<file path="config.mk">
export PLATFORM = asap7
export DESIGN_NAME = water_zone_ctrl
export DESIGN_NICKNAME = d
export VERILOG_FILES = /design/src/rtl/water_zone_ctrl_pkg.sv /design/src/rtl/water_zone_ctrl_zone_hysteresis.sv /design/src/rtl/water_zone_ctrl.sv
export SDC_FILE = /design/constraint.sdc
export NUM_CORES = 1
export LEC_CHECK = 0
export BUFFER_PORTS_ARGS = -buffer_cell BUFx2_ASAP7_75t_R
export CAP_MARGIN = 20
export CORE_MARGIN = 2
export CORE_UTILIZATION = 45
export CORNER = BC
export CTS_CLUSTER_DIAMETER = 50
export DETAILED_ROUTE_END_ITERATION = 7
export PLACE_DENSITY = 0.8
export SLEW_MARGIN = 0
export SYNTH_ARGS = -nofsm -noshare
export SYNTH_HDL_FRONTEND = slang
export SYNTH_SLANG_ARGS = --single-unit
</file>
<file path="constraint.sdc">
# times in ps, capacitances in fF
create_clock -name CLK -period 190 [get_ports CLK]
set_input_delay 28.5 -clock CLK [delete_from_list [all_inputs] [get_ports CLK]]
set_output_delay 28.5 -clock CLK [all_outputs]
set_load 0.5 [all_outputs]
</file>
<file path="src/rtl/water_zone_ctrl_pkg.sv">
// Shared constants for the irrigation zone controller: state encodings,
// default thresholds and the zone index type.
package water_zone_ctrl_pkg;

  localparam int DEF_N_ZONES     = 4;
  localparam int DEF_MOIST_W     = 8;
  localparam int DEF_DRY_TH      = 64;
  localparam int DEF_WET_TH      = 128;
  localparam int DEF_LVL_W       = 2;
  localparam int DEF_PUMP_MIN_ON = 8;
  localparam int DEF_WATER_MAX   = 16;

  localparam logic [0:0] P_OFF   = 1'b0;
  localparam logic [0:0] P_ON    = 1'b1;
  localparam logic [0:0] Z_IDLE  = 1'b0;
  localparam logic [0:0] Z_WATER = 1'b1;

  typedef logic [2:0] zone_idx_t;

endpackage

</file>
<file path="src/rtl/water_zone_ctrl_zone_hysteresis.sv">
// Per-zone dry/wet hysteresis: demand sets below DRY_TH, clears at or above
// WET_TH, and holds in between.
module zone_hysteresis
  import water_zone_ctrl_pkg::*;
#(
  parameter int MOIST_W = DEF_MOIST_W,
  parameter int DRY_TH  = DEF_DRY_TH,
  parameter int WET_TH  = DEF_WET_TH
) (
  input  logic               CLK,
  input  logic               Reset,
  input  logic [MOIST_W-1:0] moisture,
  output logic               dem
);

  // One extra bit so a threshold equal to 2**MOIST_W is still representable.
  localparam logic [MOIST_W:0] DRY_V = (MOIST_W + 1)'(DRY_TH);
  localparam logic [MOIST_W:0] WET_V = (MOIST_W + 1)'(WET_TH);

  logic dem_q;
  logic dem_d;

  always_comb begin
    dem_d = dem_q;
    if ({1'b0, moisture} < DRY_V) begin
      dem_d = 1'b1;
    end else if ({1'b0, moisture} >= WET_V) begin
      dem_d = 1'b0;
    end
  end

  always_ff @(posedge CLK) begin
    if (Reset) begin
      dem_q <= 1'b0;
    end else begin
      dem_q <= dem_d;
    end
  end

  assign dem = dem_q;

endmodule

</file>
<file path="src/rtl/water_zone_ctrl.sv">
// Tank pump with minimum on-time plus a round-robin scheduler that waters one
// irrigation zone at a time, with per-turn timeout and dry-tank abort.
module water_zone_ctrl
  import water_zone_ctrl_pkg::*;
#(
  parameter int N_ZONES     = DEF_N_ZONES,
  parameter int MOIST_W     = DEF_MOIST_W,
  parameter int DRY_TH      = DEF_DRY_TH,
  parameter int WET_TH      = DEF_WET_TH,
  parameter int LVL_W       = DEF_LVL_W,
  parameter int PUMP_MIN_ON = DEF_PUMP_MIN_ON,
  parameter int WATER_MAX   = DEF_WATER_MAX
) (
  input  logic                       CLK,
  input  logic                       Reset,
  input  logic [N_ZONES*MOIST_W-1:0] Moisture_sensor,
  input  logic [LVL_W-1:0]           Water_sensor,
  output logic                       Pump,
  output logic [N_ZONES-1:0]         Sprinkler,
  output logic                       Tank_low,
  output logic [2:0]                 Active_zone,
  output logic                       Timeout_flag
);

  localparam int ON_W = $clog2(PUMP_MIN_ON + 1);
  localparam int WC_W = (WATER_MAX > 1) ? $clog2(WATER_MAX) : 1;
  localparam logic [ON_W-1:0]  ON_SAT   = ON_W'(PUMP_MIN_ON);
  localparam logic [ON_W-1:0]  ON_LAST  = ON_W'(PUMP_MIN_ON - 1);
  localparam logic [WC_W-1:0]  WC_LAST  = WC_W'(WATER_MAX - 1);
  localparam logic [LVL_W-1:0] LVL_FULL = '1;

  logic [N_ZONES-1:0] dem;

  genvar gi;
  generate
    for (gi = 0; gi < N_ZONES; gi++) begin : g_zone
      zone_hysteresis #(
        .MOIST_W (MOIST_W),
        .DRY_TH  (DRY_TH),
        .WET_TH  (WET_TH)
      ) u_hyst (
        .CLK      (CLK),
        .Reset    (Reset),
        .moisture (Moisture_sensor[gi*MOIST_W +: MOIST_W]),
        .dem      (dem[gi])
      );
    end
  endgenerate

  logic tank_empty;
  logic tank_full;
  assign tank_empty = (Water_sensor == '0);
  assign tank_full  = (Water_sensor == LVL_FULL);

  // First demanding zone at or after 'start', wrapping modulo N_ZONES.
  function automatic void pick_zone(
    input  logic [N_ZONES-1:0] req,
    input  zone_idx_t          start,
    output logic               found,
    output zone_idx_t          idx,
    output logic [N_ZONES-1:0] oh
  );
    logic [N_ZONES-1:0] cand;
    int k;
    found = 1'b0;
    idx   = '0;
    oh    = '0;
    for (int i = N_ZONES - 1; i >= 0; i--) begin
      k    = (int'(start) + i) % N_ZONES;
      cand = N_ZONES'(1) << k;
      if (|(req & cand)) begin
        found = 1'b1;
        idx   = zone_idx_t'(k);
        oh    = cand;
      end
    end
  endfunction

  logic [0:0]      pump_st_q, pump_st_d;
  logic [ON_W-1:0] on_cnt_q, on_cnt_d;

  always_comb begin
    pump_st_d = pump_st_q;
    on_cnt_d  = on_cnt_q;
    case (pump_st_q)
      P_OFF: begin
        if (tank_empty) begin
          pump_st_d = P_ON;
          on_cnt_d  = '0;
        end
      end
      default: begin
        if (tank_full && (on_cnt_q >= ON_LAST)) begin
          pump_st_d = P_OFF;
        end else if (on_cnt_q != ON_SAT) begin
          on_cnt_d = on_cnt_q + ON_W'(1);
        end
      end
    endcase
  end

  logic [0:0]         zone_st_q, zone_st_d;
  zone_idx_t          active_q, active_d;
  logic [N_ZONES-1:0] sprk_q, sprk_d;
  logic [WC_W-1:0]    wcnt_q, wcnt_d;
  zone_idx_t          rr_q, rr_d;
  logic               tmo_q, tmo_d;
  logic               tank_low_q;
  logic               pick_found;
  zone_idx_t          pick_idx;
  logic [N_ZONES-1:0] pick_oh;
  logic               active_dem;

  // sprk_q is the one-hot of the active zone, so it selects that zone's demand.
  assign active_dem = |(dem & sprk_q);

  always_comb begin
    zone_st_d = zone_st_q;
    active_d  = active_q;
    sprk_d    = sprk_q;
    wcnt_d    = wcnt_q;
    rr_d      = rr_q;
    tmo_d     = 1'b0;
    pick_zone(dem, rr_q, pick_found, pick_idx, pick_oh);
    case (zone_st_q)
      Z_IDLE: begin
        if (pick_found && !tank_empty) begin
          zone_st_d = Z_WATER;
          active_d  = pick_idx;
          sprk_d    = pick_oh;
          wcnt_d    = '0;
        end
      end
      default: begin
        if (tank_empty || !active_dem || (wcnt_q == WC_LAST)) begin
          zone_st_d = Z_IDLE;
          active_d  = '0;
          sprk_d    = '0;
          wcnt_d    = '0;
          rr_d      = zone_idx_t'((int'(active_q) + 1) % N_ZONES);
          tmo_d     = !tank_empty && active_dem;
        end else begin
          wcnt_d = wcnt_q + WC_W'(1);
        end
      end
    endcase
  end

  always_ff @(posedge CLK) begin
    if (Reset) begin
      pump_st_q  <= P_OFF;
      on_cnt_q   <= '0;
      zone_st_q  <= Z_IDLE;
      active_q   <= '0;
      sprk_q     <= '0;
      wcnt_q     <= '0;
      rr_q       <= '0;
      tmo_q      <= 1'b0;
      tank_low_q <= 1'b0;
    end else begin
      pump_st_q  <= pump_st_d;
      on_cnt_q   <= on_cnt_d;
      zone_st_q  <= zone_st_d;
      active_q   <= active_d;
      sprk_q     <= sprk_d;
      wcnt_q     <= wcnt_d;
      rr_q       <= rr_d;
      tmo_q      <= tmo_d;
      tank_low_q <= tank_empty;
    end
  end

  assign Pump         = (pump_st_q == P_ON);
  assign Sprinkler    = sprk_q;
  assign Active_zone  = active_q;
  assign Timeout_flag = tmo_q;
  assign Tank_low     = tank_low_q;

endmodule

</file>
<file path="asap7_excerpts/config.mk">
# Some lines of asap7/config.mk
# The design's config.mk overrides what is set with ?=.
export DONT_USE_CELLS          = *x1p*_ASAP7* *xp*_ASAP7*
export DONT_USE_CELLS          += SDF* ICG*
export MIN_ROUTING_LAYER       ?= M2
export MIN_CLK_ROUTING_LAYER   ?= M4
export MAX_ROUTING_LAYER       ?= M7
</file>
<file path="asap7_excerpts/tech.lef">
# Some lines of asap7/lef/asap7_tech_1x_201209.lef
LAYER M2
  TYPE ROUTING ;
  DIRECTION HORIZONTAL ;
  WIDTH 0.018 ;
  PITCH 0.045 0.036 ;
END M2
LAYER M3
  TYPE ROUTING ;
  DIRECTION VERTICAL ;
  PITCH 0.036 ;
  WIDTH 0.018 ;
END M3
LAYER M4
  TYPE ROUTING ;
  DIRECTION HORIZONTAL ;
  PITCH 0.048 ;
  WIDTH 0.024 ;
END M4
LAYER M5
  TYPE ROUTING ;
  DIRECTION VERTICAL ;
  PITCH 0.048 ;
  WIDTH 0.024 ;
END M5
LAYER M6
  TYPE ROUTING ;
  DIRECTION HORIZONTAL ;
  PITCH 0.064 ;
  WIDTH 0.032 ;
END M6
LAYER M7
  TYPE ROUTING ;
  DIRECTION VERTICAL ;
  PITCH 0.064 ;
  WIDTH 0.032 ;
  TYPE ROUTING ;
  DIRECTION VERTICAL ;
END M7
# Some lines of asap7/lef/asap7sc7p5t_28_R_1x_220121a.lef
SITE asap7sc7p5t
  CLASS CORE ;
  SIZE 0.054 BY 0.270 ;
END asap7sc7p5t
</file>
<file path="asap7_excerpts/setRC.tcl">
# Some lines of asap7/setRC.tcl
# Resistance in kohm and capacitance in fF, per um of wire. Final timing uses extracted values instead.
set_layer_rc -layer M2 -resistance 4.62311E-02 -capacitance 1.84542E-01
set_layer_rc -layer M3 -resistance 3.63251E-02 -capacitance 1.53955E-01
set_layer_rc -layer M4 -resistance 2.03083E-02 -capacitance 1.89434E-01
set_layer_rc -layer M5 -resistance 1.93005E-02 -capacitance 1.71593E-01
set_layer_rc -layer M6 -resistance 1.18619E-02 -capacitance 1.76146E-01
set_layer_rc -layer M7 -resistance 1.25311E-02 -capacitance 1.47030E-01
set_wire_rc -signal -resistance 3.23151E-02 -capacitance 1.73323E-01
set_wire_rc -clock -resistance 5.13971E-02 -capacitance 1.44549E-01
</file>
<file path="asap7_excerpts/cells.lib">
/* Parts of the Liberty data used for synthesis and timing (excerpt, values as in the source). It
   holds, for a selection of cell families, the type with the most total area after synthesis of the
   first run. Some cells of the worst setup path after layout of the first run are included. Delay
   tables are given for some arcs of that path. Units and nominal conditions, the same in each file,
   are given once. Other cells, attributes and tables are omitted. */
/* asap7/lib/NLDM/asap7sc7p5t_AO_RVT_FF_nldm_211120.lib.gz */
library (asap7sc7p5t_AO_RVT_FF_nldm_211120) {
  delay_model : table_lookup;
  capacitive_load_unit (1,ff);
  leakage_power_unit : "1pW";
  time_unit : "1ps";
  voltage_unit : "1V";
  nom_temperature : 0;
  nom_voltage : 0.77;
  operating_conditions (PVT_0P77V_0C) {
    process : 1;
    temperature : 0;
    voltage : 0.77;
  }
  lu_table_template (delay_template_7x7_x1) {
    variable_1 : input_net_transition;
    variable_2 : total_output_net_capacitance;
  }
  cell (AO21x1_ASAP7_75t_R) {
    area : 0.08748;
    pin (Y) {
      direction : output;
      function : "(A1 * A2) + (B)";
      max_capacitance : 46.08;
      timing () {
        related_pin : "A2";
        timing_sense : positive_unate;
        timing_type : combinational;
        cell_fall (delay_template_7x7_x1) {
          index_1 ("5, 10, 20, 40, 80, 160, 320");
          index_2 ("0.72, 1.44, 2.88, 5.76, 11.52, 23.04, 46.08");
          values ( \
            "13.5205, 15.6911, 19.4653, 26.3651, 39.7711, 66.3741, 119.53", \
            "14.8948, 17.0571, 20.8193, 27.7271, 41.1169, 67.7302, 120.902", \
            "17.4909, 19.6835, 23.4778, 30.3877, 43.7983, 70.4115, 123.585", \
            "21.1703, 23.4258, 27.2584, 34.3194, 47.8001, 74.4034, 127.569", \
            "26.5069, 28.8672, 32.8303, 39.9146, 53.4545, 80.2446, 133.423", \
            "34.1768, 36.7735, 40.9373, 48.097, 61.5962, 88.3598, 141.811", \
            "45.7735, 48.6897, 53.2838, 60.7222, 74.4077, 100.927, 154.238" \
          );
        }
      }
    }
    pin (A1) {
      direction : input;
      capacitance : 0.620008;
    }
    pin (A2) {
      direction : input;
      capacitance : 0.634173;
    }
    pin (B) {
      direction : input;
      capacitance : 0.634463;
    }
  }
  cell (AOI211x1_ASAP7_75t_R) {
    area : 0.17496;
    leakage_power () {
      value : 49.4074;
    }
    pin (Y) {
      direction : output;
      function : "(!A1 * !B * !C) + (!A2 * !B * !C)";
      max_capacitance : 46.08;
    }
    pin (A1) {
      direction : input;
      capacitance : 0.91577;
    }
    pin (A2) {
      direction : input;
      capacitance : 0.997;
    }
    pin (B) {
      direction : input;
      capacitance : 0.975073;
    }
    pin (C) {
      direction : input;
      capacitance : 1.05968;
    }
  }
}
/* asap7/lib/NLDM/asap7sc7p5t_INVBUF_RVT_FF_nldm_220122.lib.gz */
library (asap7sc7p5t_INVBUF_RVT_FF_nldm_211120) {
  cell (INVx1_ASAP7_75t_R) {
    area : 0.04374;
    leakage_power () {
      value : 32.6162;
    }
    pin (Y) {
      direction : output;
      function : "!A";
      max_capacitance : 46.08;
    }
    pin (A) {
      direction : input;
      capacitance : 0.683716;
    }
  }
}
/* asap7/lib/NLDM/asap7sc7p5t_SIMPLE_RVT_FF_nldm_211120.lib.gz */
library (asap7sc7p5t_SIMPLE_RVT_FF_nldm_250407) {
  lu_table_template (delay_template_7x7) {
    variable_1 : input_net_transition;
    variable_2 : total_output_net_capacitance;
  }
  cell (AND4x2_ASAP7_75t_R) {
    area : 0.11664;
    pin (Y) {
      direction : output;
      function : "(A * B * C * D)";
      max_capacitance : 92.16;
      timing () {
        related_pin : "A";
        timing_sense : positive_unate;
        timing_type : combinational;
        cell_rise (delay_template_7x7) {
          index_1 ("5, 10, 20, 40, 80, 160, 320");
          index_2 ("1.44, 2.88, 5.76, 11.52, 23.04, 46.08, 92.16");
          values ( \
            "23.8422, 27.1183, 32.4436, 41.4227, 57.486, 88.2145, 149.085", \
            "25.0184, 28.2908, 33.6164, 42.599, 58.665, 89.3973, 150.262", \
            "27.6553, 30.9214, 36.2378, 45.2048, 61.2894, 92.0315, 152.904", \
            "32.4996, 35.8135, 41.1713, 50.1566, 66.2483, 97.0005, 157.877", \
            "39.3412, 42.6134, 47.9713, 57.1183, 73.4281, 104.274, 165.149", \
            "49.1133, 52.5121, 57.9154, 66.9776, 83.1702, 114.221, 175.365", \
            "62.9647, 66.6798, 72.4223, 81.64, 97.8888, 128.802, 189.971" \
          );
        }
      }
    }
    pin (A) {
      direction : input;
      capacitance : 0.656848;
    }
    pin (B) {
      direction : input;
      capacitance : 0.613642;
    }
    pin (C) {
      direction : input;
      capacitance : 0.611367;
    }
    pin (D) {
      direction : input;
      capacitance : 0.629098;
    }
  }
  cell (OR3x1_ASAP7_75t_R) {
    area : 0.08748;
    cell_leakage_power : 72.8067;
    leakage_power () {
      value : 72.8067;
    }
    pin (Y) {
      direction : output;
      function : "(A) + (B) + (C)";
      max_capacitance : 46.08;
    }
    pin (A) {
      direction : input;
      capacitance : 0.653695;
    }
    pin (B) {
      direction : input;
      capacitance : 0.613187;
    }
    pin (C) {
      direction : input;
      capacitance : 0.646268;
    }
  }
}
/* asap7/lib/NLDM/asap7sc7p5t_SEQ_RVT_FF_nldm_220123.lib */
library (asap7sc7p5t_SEQ_RVT_FF_nldm_220123) {
  cell (DFFHQNx1_ASAP7_75t_R) {
    area : 0.2916;
    leakage_power () {
      value : 150.698;
    }
    pin (QN) {
      direction : output;
      function : "IQN";
      max_capacitance : 46.08;
    }
    pin (CLK) {
      direction : input;
      capacitance : 0.52201;
    }
    pin (D) {
      direction : input;
      capacitance : 0.62135;
    }
    ff (IQN,IQNN) {
      clocked_on : "CLK";
      next_state : "!D";
    }
  }
}
</file>
# Word level (Yosys, flattened, before mapping)
# Index checks and enable logic that the tools add are counted.
dict set report totals {
  ff_bits 25
  output_inout_bits 10
}
dict set report classes {
  n_addsub 6
  order_cmp 9
  eq_ne 6
  shift 4
  muxes 39
  n_bitwise 10
  n_reduce_logical 26
}
# op n
set ops {}
lappend ops {{1-bit by 32-bit left shift with 4-bit output (first input constant)} 3}
lappend ops {{4-bit 2-to-1 mux} 14}
lappend ops {{8-bit greater-or-equal comparator (second input constant)} 4}
lappend ops {{8-bit by 7-bit less-than comparator with 1-bit output (second input constant)} 4}
lappend ops {{3-bit 2-to-1 mux} 7}
lappend ops {{4-bit AND} 5}
lappend ops {{4-bit OR reduction} 5}
lappend ops {{1-bit 2-to-1 mux} 18}
lappend ops {{2-bit nonzero test} 6}
lappend ops {{4-bit by 1-bit adder with 4-bit output (second input constant)} 2}
lappend ops {{2-bit OR reduction} 3}
lappend ops {{2-bit by 1-bit adder with 2-bit output (second input constant)} 2}
lappend ops {{2-bit adder (second input constant)} 2}
lappend ops {{4-bit == test (second input constant)} 1}
lappend ops {{4-bit by 3-bit greater-or-equal comparator with 1-bit output (second input constant)} 1}
lappend ops {{2-bit by 1-bit != test with 1-bit output (second input constant)} 2}
lappend ops {{4-bit != test (second input constant)} 1}
lappend ops {{2-bit AND reduction} 2}
lappend ops {{1-bit by 2-bit left shift with 4-bit output (first input constant)} 1}
lappend ops {{1-bit AND (first input constant)} 3}
lappend ops {{1-bit logical AND} 3}
lappend ops {{3-bit AND reduction} 1}
lappend ops {{3-bit OR reduction} 1}
lappend ops {{2-bit == test (second input constant)} 1}
lappend ops {{5 further kinds} 8}

# Longest topological paths before layout
# Gate-level depths: netlist of the first run.
dict set report logic_depth {
  ltp_word 13
  ltp_mapped 7
}

# Cells and area by module
# From an unflattened synthesis of the first run, not the netlist that was laid out.
dict set report hier_totals {
  hier_cells 168
  hier_area_um2 20.645
}
# module n_inst cells_per_inst area_each_um2 seq_area_each_um2
set by_module_without_submodules {}
lappend by_module_without_submodules {water_zone_ctrl 1 156 18.604 5.832}
lappend by_module_without_submodules {zone_hysteresis 4 3 0.510 0.292}

# Worst setup path after synthesis of the first run
# OpenSTA, ideal clock, no wires.
dict set report synth_path {
  path_kind {flip-flop to flip-flop}
  startpoint {register g_zone[0].u_hyst.dem_q}
  endpoint {register wcnt_q[3]}
  arrival_time_ps 160.7
  path_slack_ps 15.6
  path_stages_with_launch 6
  cell_sequence {DFFHQNx1 > OA22x2 > AO221x2 > OR3x1 > OR3x1 > AOI221x1}
}
dict set report synth_between {
  elab_chain_len 8
  elab_cells_between_ends 21
  classes_between {6 x mux; 5 x bitwise; 10 x reduce/logical}
}
# item line_no
set synth_rtl {}
lappend synth_rtl {{start: declaration} water_zone_ctrl_zone_hysteresis.sv:20} ;# logic dem_q;
lappend synth_rtl {{start signal: assignment} water_zone_ctrl_zone_hysteresis.sv:36} ;# dem_q <= dem_d;
lappend synth_rtl {{4-bit AND} water_zone_ctrl.sv:71} ;# if (|(req & cand)) begin
lappend synth_rtl {{4-bit OR reduction} water_zone_ctrl.sv:71}
lappend synth_rtl {{1-bit 2-to-1 mux (4 in series)} water_zone_ctrl.sv:71}
lappend synth_rtl {{1-bit logical AND} water_zone_ctrl.sv:127} ;# if (pick_found && !tank_empty) begin
lappend synth_rtl {{2-bit nonzero test (no source line)} -}
lappend synth_rtl {{end signal: assignment} water_zone_ctrl.sv:166} ;# wcnt_q <= wcnt_d;
lappend synth_rtl {{end: declaration} water_zone_ctrl.sv:105} ;# logic [WC_W-1:0] wcnt_q, wcnt_d;
# Parallel ways exist; a longest one is shown, timed or not.
# A chain may end at the register's enable or synchronous reset.

# Final worst setup path of the first run
dict set report layout_path {
  startpoint {register g_zone[0].u_hyst.dem_q}
  endpoint {register wcnt_q[2]}
}
# Same word-level chain as after synthesis.

# Cells and area after synthesis of the first run, for the excerpt's cell types
# cell n area_um2
set synth_cell_usage {}
lappend synth_cell_usage {DFFHQNx1 24 6.998}
lappend synth_cell_usage {INVx1 27 1.181}
lappend synth_cell_usage {AOI211x1 6 1.050}
lappend synth_cell_usage {AO21x1 11 0.962}
lappend synth_cell_usage {OR3x1 10 0.875}
lappend synth_cell_usage {AND4x2 1 0.117}
lappend synth_cell_usage {{other types (26)} 73 7.829}
lappend synth_cell_usage {{all cells} 152 19.012}

# Cell delays on the worst setup path of the routed design of the first run
# With extracted wires. A load is pins plus wire; the timer also models wire resistance, so a delay can differ from the table's value at that load.
dict set report layout_launch {
  path_kind {flip-flop to flip-flop}
  launch_clock_arrival_ps 35.8
}
# cell arc edges wire_delay_in_ps input_slew_ps load_cap_fF arc_delay_ps
set layout_arcs {}
lappend layout_arcs {DFFHQNx1 {CLK -> QN} {rise -> rise} 0.0 29.0 4.45 53.1}
lappend layout_arcs {AND4x2 {A -> Y} {rise -> rise} 0.4 36.0 0.77 30.0}
lappend layout_arcs {INVx1 {A -> Y} {rise -> fall} 0.1 9.9 1.59 8.2}
lappend layout_arcs {AO21x1 {A2 -> Y} {fall -> fall} 0.1 10.5 7.31 31.2}
lappend layout_arcs {OA211x2 {B -> Y} {fall -> fall} 0.7 40.7 1.13 36.8}
lappend layout_arcs {AOI211x1 {B -> Y} {fall -> rise} 0.1 10.3 0.73 10.6}
dict set report layout_path_end {
  arrival_time_ps 207.1
  required_time_ps 212.4
  path_slack_ps 5.3
}

==> metrics, run 1 <==
Syn Area/Cell about 0.13 um2; Tmin final roughly 180 ps; slowest stage delay, CP 53 ps; hold_buf cts 4; HPWL after detailed placement ~290 um; design area ~22 um2; Final Cycle Share 97.2%; Cell variety after synth 32; Die Wd 10.5 um; layout cell share with drive strength beyond 1 between 30% and 40%; Synth Warn # 1; Avg Vias per Cell ~6.3; hold path endpoint g_zone[3].u_hyst.dem$_SDFFE_PP0P_; number of CTS-inserted buffers 3; crit-path max FO 8; CTS Sinks 24; routed vias between 1,000 and 1,500; WL M4 approximately 22 um; Max H-tree Level 1; Clk pin slew, worst setup/hold paths between 20 and 30 ps; Layout Skew around 4.2 ps; min-delay worst type in -> reg; HP Start Moisture_sensor[30]; number of global-route vias before repair around 1,300; synthesis-to-finish area growth 18.1%; pin count of the biggest net entering global routing 17; row cnt 23; crit path DAT about 210 ps; Reg2Reg Launch Point g_zone[0].u_hyst.dem$_SDFFE_PP0P_; drt total wl around 360 um; Max Used Layer M5; Fin Setup TNS 0 ps; Worst path slowest cell DFFHQNx1; Placer Congestion approximately 0.51; IO buf count 20; reg-to-reg critical path endpoint wcnt_q[2]$_SDFFE_PP0P_; Power Density 16,300 nW/um2; Core Area 39.9 um2; static leakage ~13 nW; final hold viol count 1; I/O pins 46; Mapped Cells between 150 and 200; worst skew pair latency 36 ps; pre-CTS setup slack between 15 and 20 ps; Die ar. 110 um2; sequential share of the synthesized area a little under two fifths; Hold Worst Slack -0.133 ps; Detail Route M3 WL roughly 180 um; Routed WL per cell between 1.5 and 2 um; critical path startpoint category flop; mapped cell area roughly 19 um2; worst-margin pin slew roughly 78 ps; total gr overflow 0; r2r worst-path depth 5; Worst Path Required between 200 and 250 ps; max cap viols 0; failing checks hold timing; setup bufs post-CTS 0; CP endpoint kind flop; Crit Path Class reg -> reg; FMAX 5420 MHz; First-pass DRT Iterations 2; Die Ht 10.5 um; count of cells resized by post-cts repair 0; WHS Path Cells 2; post-synthesis net count ~190; n_diodes 0; first-pass GRT wire length approximately 600 um; root buf cell BUFx2; M2 WL between 100 and 150 um; Tot Pwr about 0.37 mW; VDD IR-drop max between 4 and 5 mV; FF+latch count, synth 24; post-route ant nets 0; crit-path cells AND4x2, INVx1, AO21x1, OA211x2, AOI211x1; post-route worst setup slack 5.34 ps; drt drc 0; unrepaired setup endpoints after global routing no; NumNets Final between 200 and 250; Max Transition Viols Final 0; CTS tree built; R2R Setup Slk around 5.3 ps; final setup violation count 0; outcome finished, violations left; clk buf depth 2; gr usage total roughly 4%; Placed Area 21.9 um2; DRT iter0 DRCs 26; Worst slew margin 75.8%; Initial Util 47.6%
cell usage after synthesis, drive strengths merged:
cell / n / area share, %
AO221: 2 / 1.6
NOR2: 7 / 3.2
BUF: 11 / 5.2
OR4: 2 / 1.1
OAI21: 1 / 0.61
OR5: 2 / 1.2
OR3: 10 / 4.6
AOI211: 6 / 5.5
AO21: 11 / 5.1
OA21: 5 / 2.7
AND3: 2 / 0.92
AO32: 5 / 3.1
TIELO: 1 / 0.23
AO22: 2 / 1.4
AND5: 1 / 0.61
AOI21: 5 / 3.1
INV: 27 / 6.2
OA222: 1 / 0.92
NAND2: 9 / 4.1
AOI221: 1 / 1.1
OA211: 5 / 3.1
OA22: 3 / 2.3
OR2: 2 / 1.4
XOR2: 1 / 0.84
DFFHQN: 24 / 37
AND4: 4 / 2.2
AND2: 2 / 0.92
critical path, delay by kind of cell, from the launching register on:
family          cells  cell delay [ps]
compound gates      3               79
simple gates        1               30
flops               1               53
buf+inv             1                8
sequential cells by signal, summed over array words and instances, names as in the netlist:
| register | count |
|---|---|
| Sprinkler | 4 |
| on_cnt_q | 4 |
| g_zone.u_hyst.dem | 4 |
| wcnt_q | 4 |
| Timeout_flag | 1 |
| rr_q | 2 |
| Pump | 1 |
| Tank_low | 1 |
| Active_zone | 2 |
| zone_st_q | 1 |
stage by stage:
step	utilization, %	cells
final	56.3	227
after global routing	56.3	227
after detailed placement	54.8	219
after floorplan	-	152
after global placement	54.8	219
after CTS	56.1	226
final cells by class:
type                    instances  area, um2
flip-flops and latches         24       7.00
fillers                       209       17.5
tie cells                       1     0.0437
clock buffers                   3      0.219
multi-input cells              89       9.80
repair buffers                 37       2.87
well taps                      46       1.34
inverters                      27       1.18
cell usage in the layout, fill, tap and decap left out:
cell type,n
AND2x2,2
AND3x1,2
AND4x1,3
AND4x2,1
AND5x1,1
AO21x1,11
AO221x1,1
AO221x2,1
AO22x1,2
AO32x1,5
AOI211x1,6
AOI21x1,5
AOI221x1,1
BUFx2,28
BUFx3,12
DFFHQNx1,24
INVx1,27
NAND2x1,9
NOR2x1,7
OA211x2,5
OA21x2,5
OA222x2,1
OA22x2,3
OAI21x1,1
OR2x2,1
OR2x6,1
OR3x1,10
OR4x1,2
OR5x1,2
TIELOx1,1
XOR2x2,1
where the power goes:
group	leakage [nW]	total [mW]	internal, mW	switching (mW)
Sequential	3.93	0.210	0.200	0.00981
Combinational	9.08	0.0805	0.0397	0.0408
Clock	0.130	0.0755	0.0217	0.0537
Total	13.1	0.366	0.261	0.104
cell families (layout without fill, tap and decap cells):
| group | count (synthesis) | after routing | share of synthesized area [%] |
|---|---|---|---|
| AOI/OAI and AO/OA | 47 | 47 | 30.4 |
| xor gates and xnor gates | 1 | 1 | 0.844 |
| buffers and inverters | 38 | 67 | 11.4 |
| DFF | 24 | 24 | 36.8 |
| other | 1 | 1 | 0.230 |
| and+or+nand+nor | 41 | 41 | 20.3 |
how the worst max path moves through the flow:
stage | from | to | slack [ps]
2_1_floorplan | g_zone[0].u_hyst.dem$_SDFFE_PP0P_ | wcnt_q[3]$_SDFFE_PP0P_ | 16
4_1_cts | g_zone[0].u_hyst.dem$_SDFFE_PP0P_ | wcnt_q[2]$_SDFFE_PP0P_ | 8
3_5_place_dp | g_zone[0].u_hyst.dem$_SDFFE_PP0P_ | Sprinkler[1]$_SDFFE_PP0P_ | 16
5_1_grt | g_zone[0].u_hyst.dem$_SDFFE_PP0P_ | wcnt_q[2]$_SDFFE_PP0P_ | 1
3_3_place_gp | g_zone[0].u_hyst.dem$_SDFFE_PP0P_ | Sprinkler[3]$_SDFFE_PP0P_ | 16
6_report | g_zone[0].u_hyst.dem$_SDFFE_PP0P_ | wcnt_q[2]$_SDFFE_PP0P_ | 5
routing by layer:
layer	vias to the layer above	track usage [%]
M6	0	0
M4	18	0.620
M2	745	8.80
M7	-	0
M3	72	7.97
M5	0	2.10
M1	589	-
Note: power is estimated with default switching activity, not from simulation.
==> run 2: changes to the inputs <==
- PLACE_DENSITY: 0.8 -> 0.79
- REMOVE_ABC_BUFFERS: not set -> 1
- SYNTH_HIERARCHICAL: not set -> 1
- SYNTH_MINIMUM_KEEP_SIZE: not set -> 0
- TNS_END_PERCENT: not set -> 1
==> run 2 against run 1 <==
  * The run now ends clean
  * Via count up 8.2%
  * Power up 8.0%
  * Cell count grew 7.9%
  * Clock-buffer cell count unchanged
==> metrics, run 2 <==
outcome completed; row cnt 24 (+4.3%); CTS tree built; design area 24.0 um2 (+6.8%); final hold viol count 0 (-1); Reg2Reg Launch Point g_zone[0].u_hyst/dem$_SDFFE_PP0P_; synthesis-to-finish area growth 16.2%; CTS Sinks 24 (unchanged); first-pass GRT wire length 634 um (+5.0%); Post-synth top cells INVx1, DFFHQNx1, NOR2x1, AO21x1, OA211x2; cell with the most instances after synthesis INVx1; CP endpoint kind flop; drt total wl 384 um (+7.9%); sequential share of the synthesized area 33.9% (-2.9 points); post-synthesis simple-gate area fraction 21.8% (+1.5 points); layout cell share with drive strength beyond 1 38.1% (+4.4 points); slowest stage delay, CP 44 ps (-9 ps); unrepaired setup endpoints after global routing no; WL M4 39 um (+77%); Routed WL per cell 1.57 um (about the same); Fin Setup TNS 0 ps (unchanged); clock share of power 19.4% (-1.2 points); Hold Worst Slack 11.1 ps (+11.2 ps); Clk pin slew, worst setup/hold paths 30 ps (about the same); post-synthesis xor/xnor area fraction 0.777% (-0.067 points); reg-to-reg critical path endpoint wcnt_q[3]$_SDFFE_PP0P_; VDD IR-drop max 4.03 mV (-14%); post-route worst setup slack 5.26 ps (-0.0862 ps); critical path startpoint category flop; DRT iter0 DRCs 53 (+100%); cell taking the most area after synthesis DFFHQNx1; crit path DAT 215 ps (+8 ps); Die Wd 10.8 um (+2.6%); final setup violation count 0 (unchanged); R2R Setup Slk 5 ps (about the same); number of global-route vias before repair 1,393 (+5.5%); pin count of the biggest net entering global routing 13 (-4); Power Density 16,500 nW/um2 (+1.1%); Placed Area 23.2 um2 (+6.0%); count of cells resized by post-cts repair 0 (unchanged); setup bufs post-CTS 0 (unchanged); NumNets Final 235 (+7.3%); Detail Route M3 WL 182 um (+2.2%); gr usage total 4.29% (+0.27 points); sw frac 29.4% (+0.86 points); M2 WL 152 um (+14%); Synth Warn # 36 (+35); min-delay worst type in -> reg; FMAX 5410 MHz (about the same); Worst path slowest cell DFFHQNx1; max cap viols 0 (unchanged); worst skew pair latency 37 ps (about the same); Die Ht 10.8 um (+2.6%); crit-path max FO 8 (unchanged); placed insts 234 (+6.8%); routed vias 1,541 (+8.2%); dominant cells by area after synthesis DFFHQNx1, INVx1, NOR2x1; number of CTS-inserted buffers 3 (unchanged); Mapped Cells 168 (+11%); cell internal pwr 0.279 mW (+6.7%); Synth top area share 33.9% (-2.9 points); FF+latch count, synth 24 (unchanged); post-synthesis async set-or-reset flop share 0% (unchanged); sw power 0.116 mW (+11%); static leakage 14.4 nW (+9.3%); HPWL after detailed placement 293 um (+2.7%); root buf cell BUFx2; Core Area 43.4 um2 (+8.7%); Die ar. 116 um2 (+5.3%); Crit Path Class reg -> reg; Tmin final 185 ps (+0.0862 ps); Max H-tree Level 1 (unchanged); Worst slew margin 82.2% (+6.4 points); Initial Util 47.6% (-0.063 points); worst-margin pin slew 56.9 ps (-20.6 ps); Final Cycle Share 97.2% (about the same); IO buf count 20 (unchanged); crit-path cells INVx1, OR4x1, NAND2x1, AND2x4, OR2x6, AO33x2; I/O pins 46 (unchanged); main combinational cell family by area after synthesis compound AO/OA/AOI/OAI gates; Layout Skew 4.28 ps (+0.0692 ps); post-route insts no fill 245 (+7.9%); Worst Path Required 220 ps (+8 ps); mapped cell area 20.6 um2 (+8.6%); Adder-Cell Fraction of Synth Area 0% (unchanged); clk buf depth 2 (unchanged); compound-cell area share of the yosys netlist 30.9% (+0.49 points); r2r worst-path depth 6 (+1); Max Transition Viols Final 0 (unchanged); drt drc 0 (unchanged); Critical path destination wcnt_q[3]$_SDFFE_PP0P_; Cell variety after synth 35 (+9.4%); First-pass DRT Iterations 3 (+1); n_diodes 0 (unchanged); commonest non-fill, non-tap cell in the layout BUFx2; Placer Congestion 0.518 (+0.94%); total gr overflow 0 (unchanged); power share of the combinational group 26.6% (+4.6 points); pre-CTS setup slack 5.43 ps (-10.3 ps); Syn Area/Cell 0.123 um2 (-1.8%); CP Launch Point g_zone[0].u_hyst/dem$_SDFFE_PP0P_; post-route ant nets 0 (unchanged); Seq pwr share 54.0% (-3.3 points); commonest cells after routing, fill and taps aside BUFx2, INVx1, DFFHQNx1; ys flop type DFFHQNx1; Avg Vias per Cell 6.29 (+0.27%)
-- run 2: cell type report --
cell class | instances | area (um2)
timing repair buffer | 39 | 3.00
clock buffer | 3 | 0.219
multi-input combinational | 101 | 11.0
tie | 1 | 0.0437
sequential | 24 | 7.00
inverter | 29 | 1.28
tap | 48 | 1.40
fill | 240 | 19.4
-- run 2: what timing repair did --
| action | 4_1_cts | 5_1_grt |
|---|---|---|
| hold endpoints to repair | 4 | 0 |
| hold buffers | 8 | 0 |
| endpoints found under the setup margin | 0 | 0 |
-- run 2: metrics by stage --
step	power (mW)	util, %
floorplan	0.293	-
global placement	0.322	53.4
detailed placement	0.322	53.4
CTS	0.398	55.3
global route	0.409	55.3
finish	0.395	55.3
-- run 2: metal layers --
layer | vias up | share of wire [%] | track usage, %
M1 | 637 | - | -
M2 | 814 | 40 | 9.27
M3 | 80 | 47 | 8.28
M4 | 10 | 10 | 2.06
M5 | 0 | 2.3 | 1.21
M6 | 0 | 0 | 0
M7 | - | 0 | 0
-- run 2: worst min-delay path by stage --
stage                     cells after the start                                end           startpoint
after floorplan                               1  g_zone[0].u_hyst/dem$_SDFFE_PP0P_   Moisture_sensor[7]
after global placement                        2  g_zone[0].u_hyst/dem$_SDFFE_PP0P_   Moisture_sensor[7]
after detailed placement                      2  g_zone[0].u_hyst/dem$_SDFFE_PP0P_   Moisture_sensor[7]
after CTS                                     3  g_zone[0].u_hyst/dem$_SDFFE_PP0P_   Moisture_sensor[6]
after global routing                          3  g_zone[3].u_hyst/dem$_SDFFE_PP0P_  Moisture_sensor[30]
final                                         3  g_zone[2].u_hyst/dem$_SDFFE_PP0P_  Moisture_sensor[22]
-- run 2: worst max-delay path, delay by kind of cell (launching register included) --
| family | cells | cell delay, ps |
|---|---|---|
| compound gates | 1 | 22 |
| buf+inv | 1 | 21 |
| flops | 1 | 44 |
| simple gates | 4 | 88 |
-- run 2: cell families after synthesis --
family | after synthesis
and+or+nand+nor | 48
other | 1
AOI/OAI and AO/OA | 52
buffers and inverters | 42
DFF | 24
xor gates and xnor gates | 1
-- run 2: power groups by stage --
stage | clock network, mW | logic, mW | registers (mW)
6_report | 0.0764 | 0.105 | 0.213
5_1_grt | 0.0846 | 0.110 | 0.214
4_1_cts | 0.0797 | 0.105 | 0.213
3_5_place_dp | 0 | 0.102 | 0.221
3_3_place_gp | 0 | 0.102 | 0.221
2_1_floorplan | 0 | 0.0691 | 0.224
==> run 3: changes to the inputs <==
- ABC_CLOCK_PERIOD_IN_PS: not set -> 190
- PLACE_DENSITY: 0.79 -> 0.8
- SLEW_MARGIN: 0 -> 20
- SYNTH_HIERARCHICAL: 1 -> not set
- SYNTH_MINIMUM_KEEP_SIZE: 0 -> not set
==> run 3 against run 2 <==
  * Global-route usage shrank 0.18 points
  * Hold slack got worse by 9.8 ps
  * Clock power rose by 22%
  * Register-to-register slack better by 7 ps
  * Sequential cell count unchanged
  * Power shrank 3.1%
  * Final area down 6.0%
  * Clock skew decreased by 1.1 ps
  * Non-clock buffer count shrank 2
  * Critical path type unchanged
  * Largest power group unchanged
  * Highest routed layer unchanged
==> metrics, run 3 (synthesized netlist as in run 1, its figures left out) <==
drt total wl 374 um (-2.6%); CP endpoint kind flop; Die ar. 110 um2 (-5.0%); n_diodes 0 (unchanged); post-route insts no fill 228 (-6.9%); Reg2Reg Launch Point g_zone[1].u_hyst.dem$_SDFFE_PP0P_; Layout Skew 3.15 ps (-1.13 ps); Crit Path Class reg -> reg; Die Wd 10.5 um (-2.5%); number of CTS-inserted buffers 3 (unchanged); HPWL after detailed placement 289 um (-1.3%); Core Area 39.9 um2 (-8.0%); root buf cell BUFx2; worst-margin pin slew 76.0 ps (+19.2 ps); crit-path max FO 6 (-2); power share of the combinational group 20.8% (-5.8 points); FMAX 5620 MHz (+3.8%); clock share of power 24.4% (+5.0 points); M2 WL 135 um (-11%); commonest non-fill, non-tap cell in the layout BUFx2; gr usage total 4.11% (-0.18 points); Clk pin slew, worst setup/hold paths 30 ps (about the same); routed vias 1,463 (-5.1%); Placer Congestion 0.523 (+0.95%); pin count of the biggest net entering global routing 17 (+4); Fin Setup TNS 0 ps (unchanged); reg-to-reg critical path endpoint wcnt_q[3]$_SDFFE_PP0P_; NumNets Final 219 (-6.8%); final hold viol count 0 (unchanged); unrepaired setup endpoints after global routing no; clk buf depth 2 (unchanged); row cnt 23 (-4.2%); IO buf count 20 (unchanged); R2R Setup Slk 12 ps (+7 ps); HP Start Moisture_sensor[14]; post-route ant nets 0 (unchanged); setup bufs post-CTS 0 (unchanged); I/O pins 46 (unchanged); Worst slew margin 76.2% (-6.0 points); Final Cycle Share 93.7% (-3.6 points); Avg Vias per Cell 6.42 (+2.0%); number of global-route vias before repair 1,362 (-2.2%); Max H-tree Level 1 (unchanged); drt drc 0 (unchanged); worst skew pair latency 37 ps (about the same); Power Density 17,000 nW/um2 (+3.1%); CTS tree built; layout cell share with drive strength beyond 1 34.1% (-4.0 points); min-delay worst type in -> reg; r2r worst-path depth 5 (-1); cell internal pwr 0.273 mW (-2.0%); synthesis-to-finish area growth 18.6%; Final Util 56.5% (+1.2 points); static leakage 13.1 nW (-8.7%); Detail Route M3 WL 184 um (+1.1%); first-pass GRT wire length 602 um (-5.0%); Routed WL per cell 1.64 um (+4.7%); final setup violation count 0 (unchanged); VDD IR-drop max 5.25 mV (+30%); Die Ht 10.5 um (-2.5%); outcome completed; Seq pwr share 54.8% (+0.8 points); Max Transition Viols Final 0 (unchanged); First-pass DRT Iterations 3 (unchanged); DRT iter0 DRCs 13 (-75%); critical path startpoint category flop; sw power 0.110 mW (-5.7%); WL M4 47 um (+21%); total gr overflow 0 (unchanged); sw frac 28.6% (-0.79 points); hold path endpoint g_zone[1].u_hyst.dem$_SDFFE_PP0P_; crit path DAT 202 ps (-13 ps); Tmin final 178 ps (-6.80 ps); Initial Util 47.6% (+0.063 points); CTS Sinks 24 (unchanged); WHS Path Cells 2 (-1); max cap viols 0 (unchanged); commonest cells after routing, fill and taps aside BUFx2, INVx1, DFFHQNx1; placed insts 217 (-7.3%); Worst Path Required 214 ps (-6 ps)
## run 3: worst max path at each step
stage | startpoint | endpoint | cells after the start | slack [ps]
floorplan | g_zone[1].u_hyst.dem$_SDFFE_PP0P_ | wcnt_q[3]$_SDFFE_PP0P_ | 5 | 9
global placement | g_zone[0].u_hyst.dem$_SDFFE_PP0P_ | Sprinkler[3]$_SDFFE_PP0P_ | 5 | 15
detailed placement | g_zone[0].u_hyst.dem$_SDFFE_PP0P_ | Sprinkler[3]$_SDFFE_PP0P_ | 5 | 15
CTS | g_zone[1].u_hyst.dem$_SDFFE_PP0P_ | wcnt_q[3]$_SDFFE_PP0P_ | 5 | 12
global route | g_zone[1].u_hyst.dem$_SDFFE_PP0P_ | wcnt_q[3]$_SDFFE_PP0P_ | 5 | 8
finish | g_zone[1].u_hyst.dem$_SDFFE_PP0P_ | wcnt_q[3]$_SDFFE_PP0P_ | 5 | 12
## run 3: worst max-delay path, stage by stage, from the launching register on
cell and delay, ps:
DFFHQNx1 49, OA22x2 24, AO221x2 33, OR3x1 26, OR3x1 23, AOI221x1 11
## run 3: final cells by class
type                    count  area (um2)
tie cells                   1      0.0437
repair buffers             37        2.84
multi-input cells          89        9.80
fillers                   196        17.4
clock buffers               4       0.335
inverters                  27        1.18
flip-flops and latches     24        7.00
well taps                  46        1.34
## run 3: power groups by stage
stage	logic (mW)	clock network, mW	registers (mW)
floorplan	0.0465	0	0.221
global placement	0.0749	0	0.217
detailed placement	0.0760	0	0.217
CTS	0.0784	0.0937	0.209
global route	0.0830	0.0995	0.210
finish	0.0796	0.0935	0.210
## run 3: timing repair
item	CTS	global route
endpoints found under the hold margin	4	2
hold buffers	5	2
gates resized for setup	0	0
## run 3: per-layer routing
metal	vias to the layer above	share of wire, %	GRT usage (%)
M5	0	1.6	1.09
M3	80	49	8.33
M6	0	0	0
M2	782	36	8.36
M7	-	0	0
M1	590	-	-
M4	11	13	2.11
## run 3: metrics by stage
stage	hold WS [ps]	area [um2]	setup slack, ps	total power, mW
final	1.34	22.5	12.1	0.383
after global routing	0.459	22.5	8.05	0.393
after CTS	0.0828	22.4	11.8	0.382
after detailed placement	35.8	21.7	14.8	0.293
after global placement	35.7	21.7	15.3	0.292
after floorplan	23.2	18.0	9.29	0.267
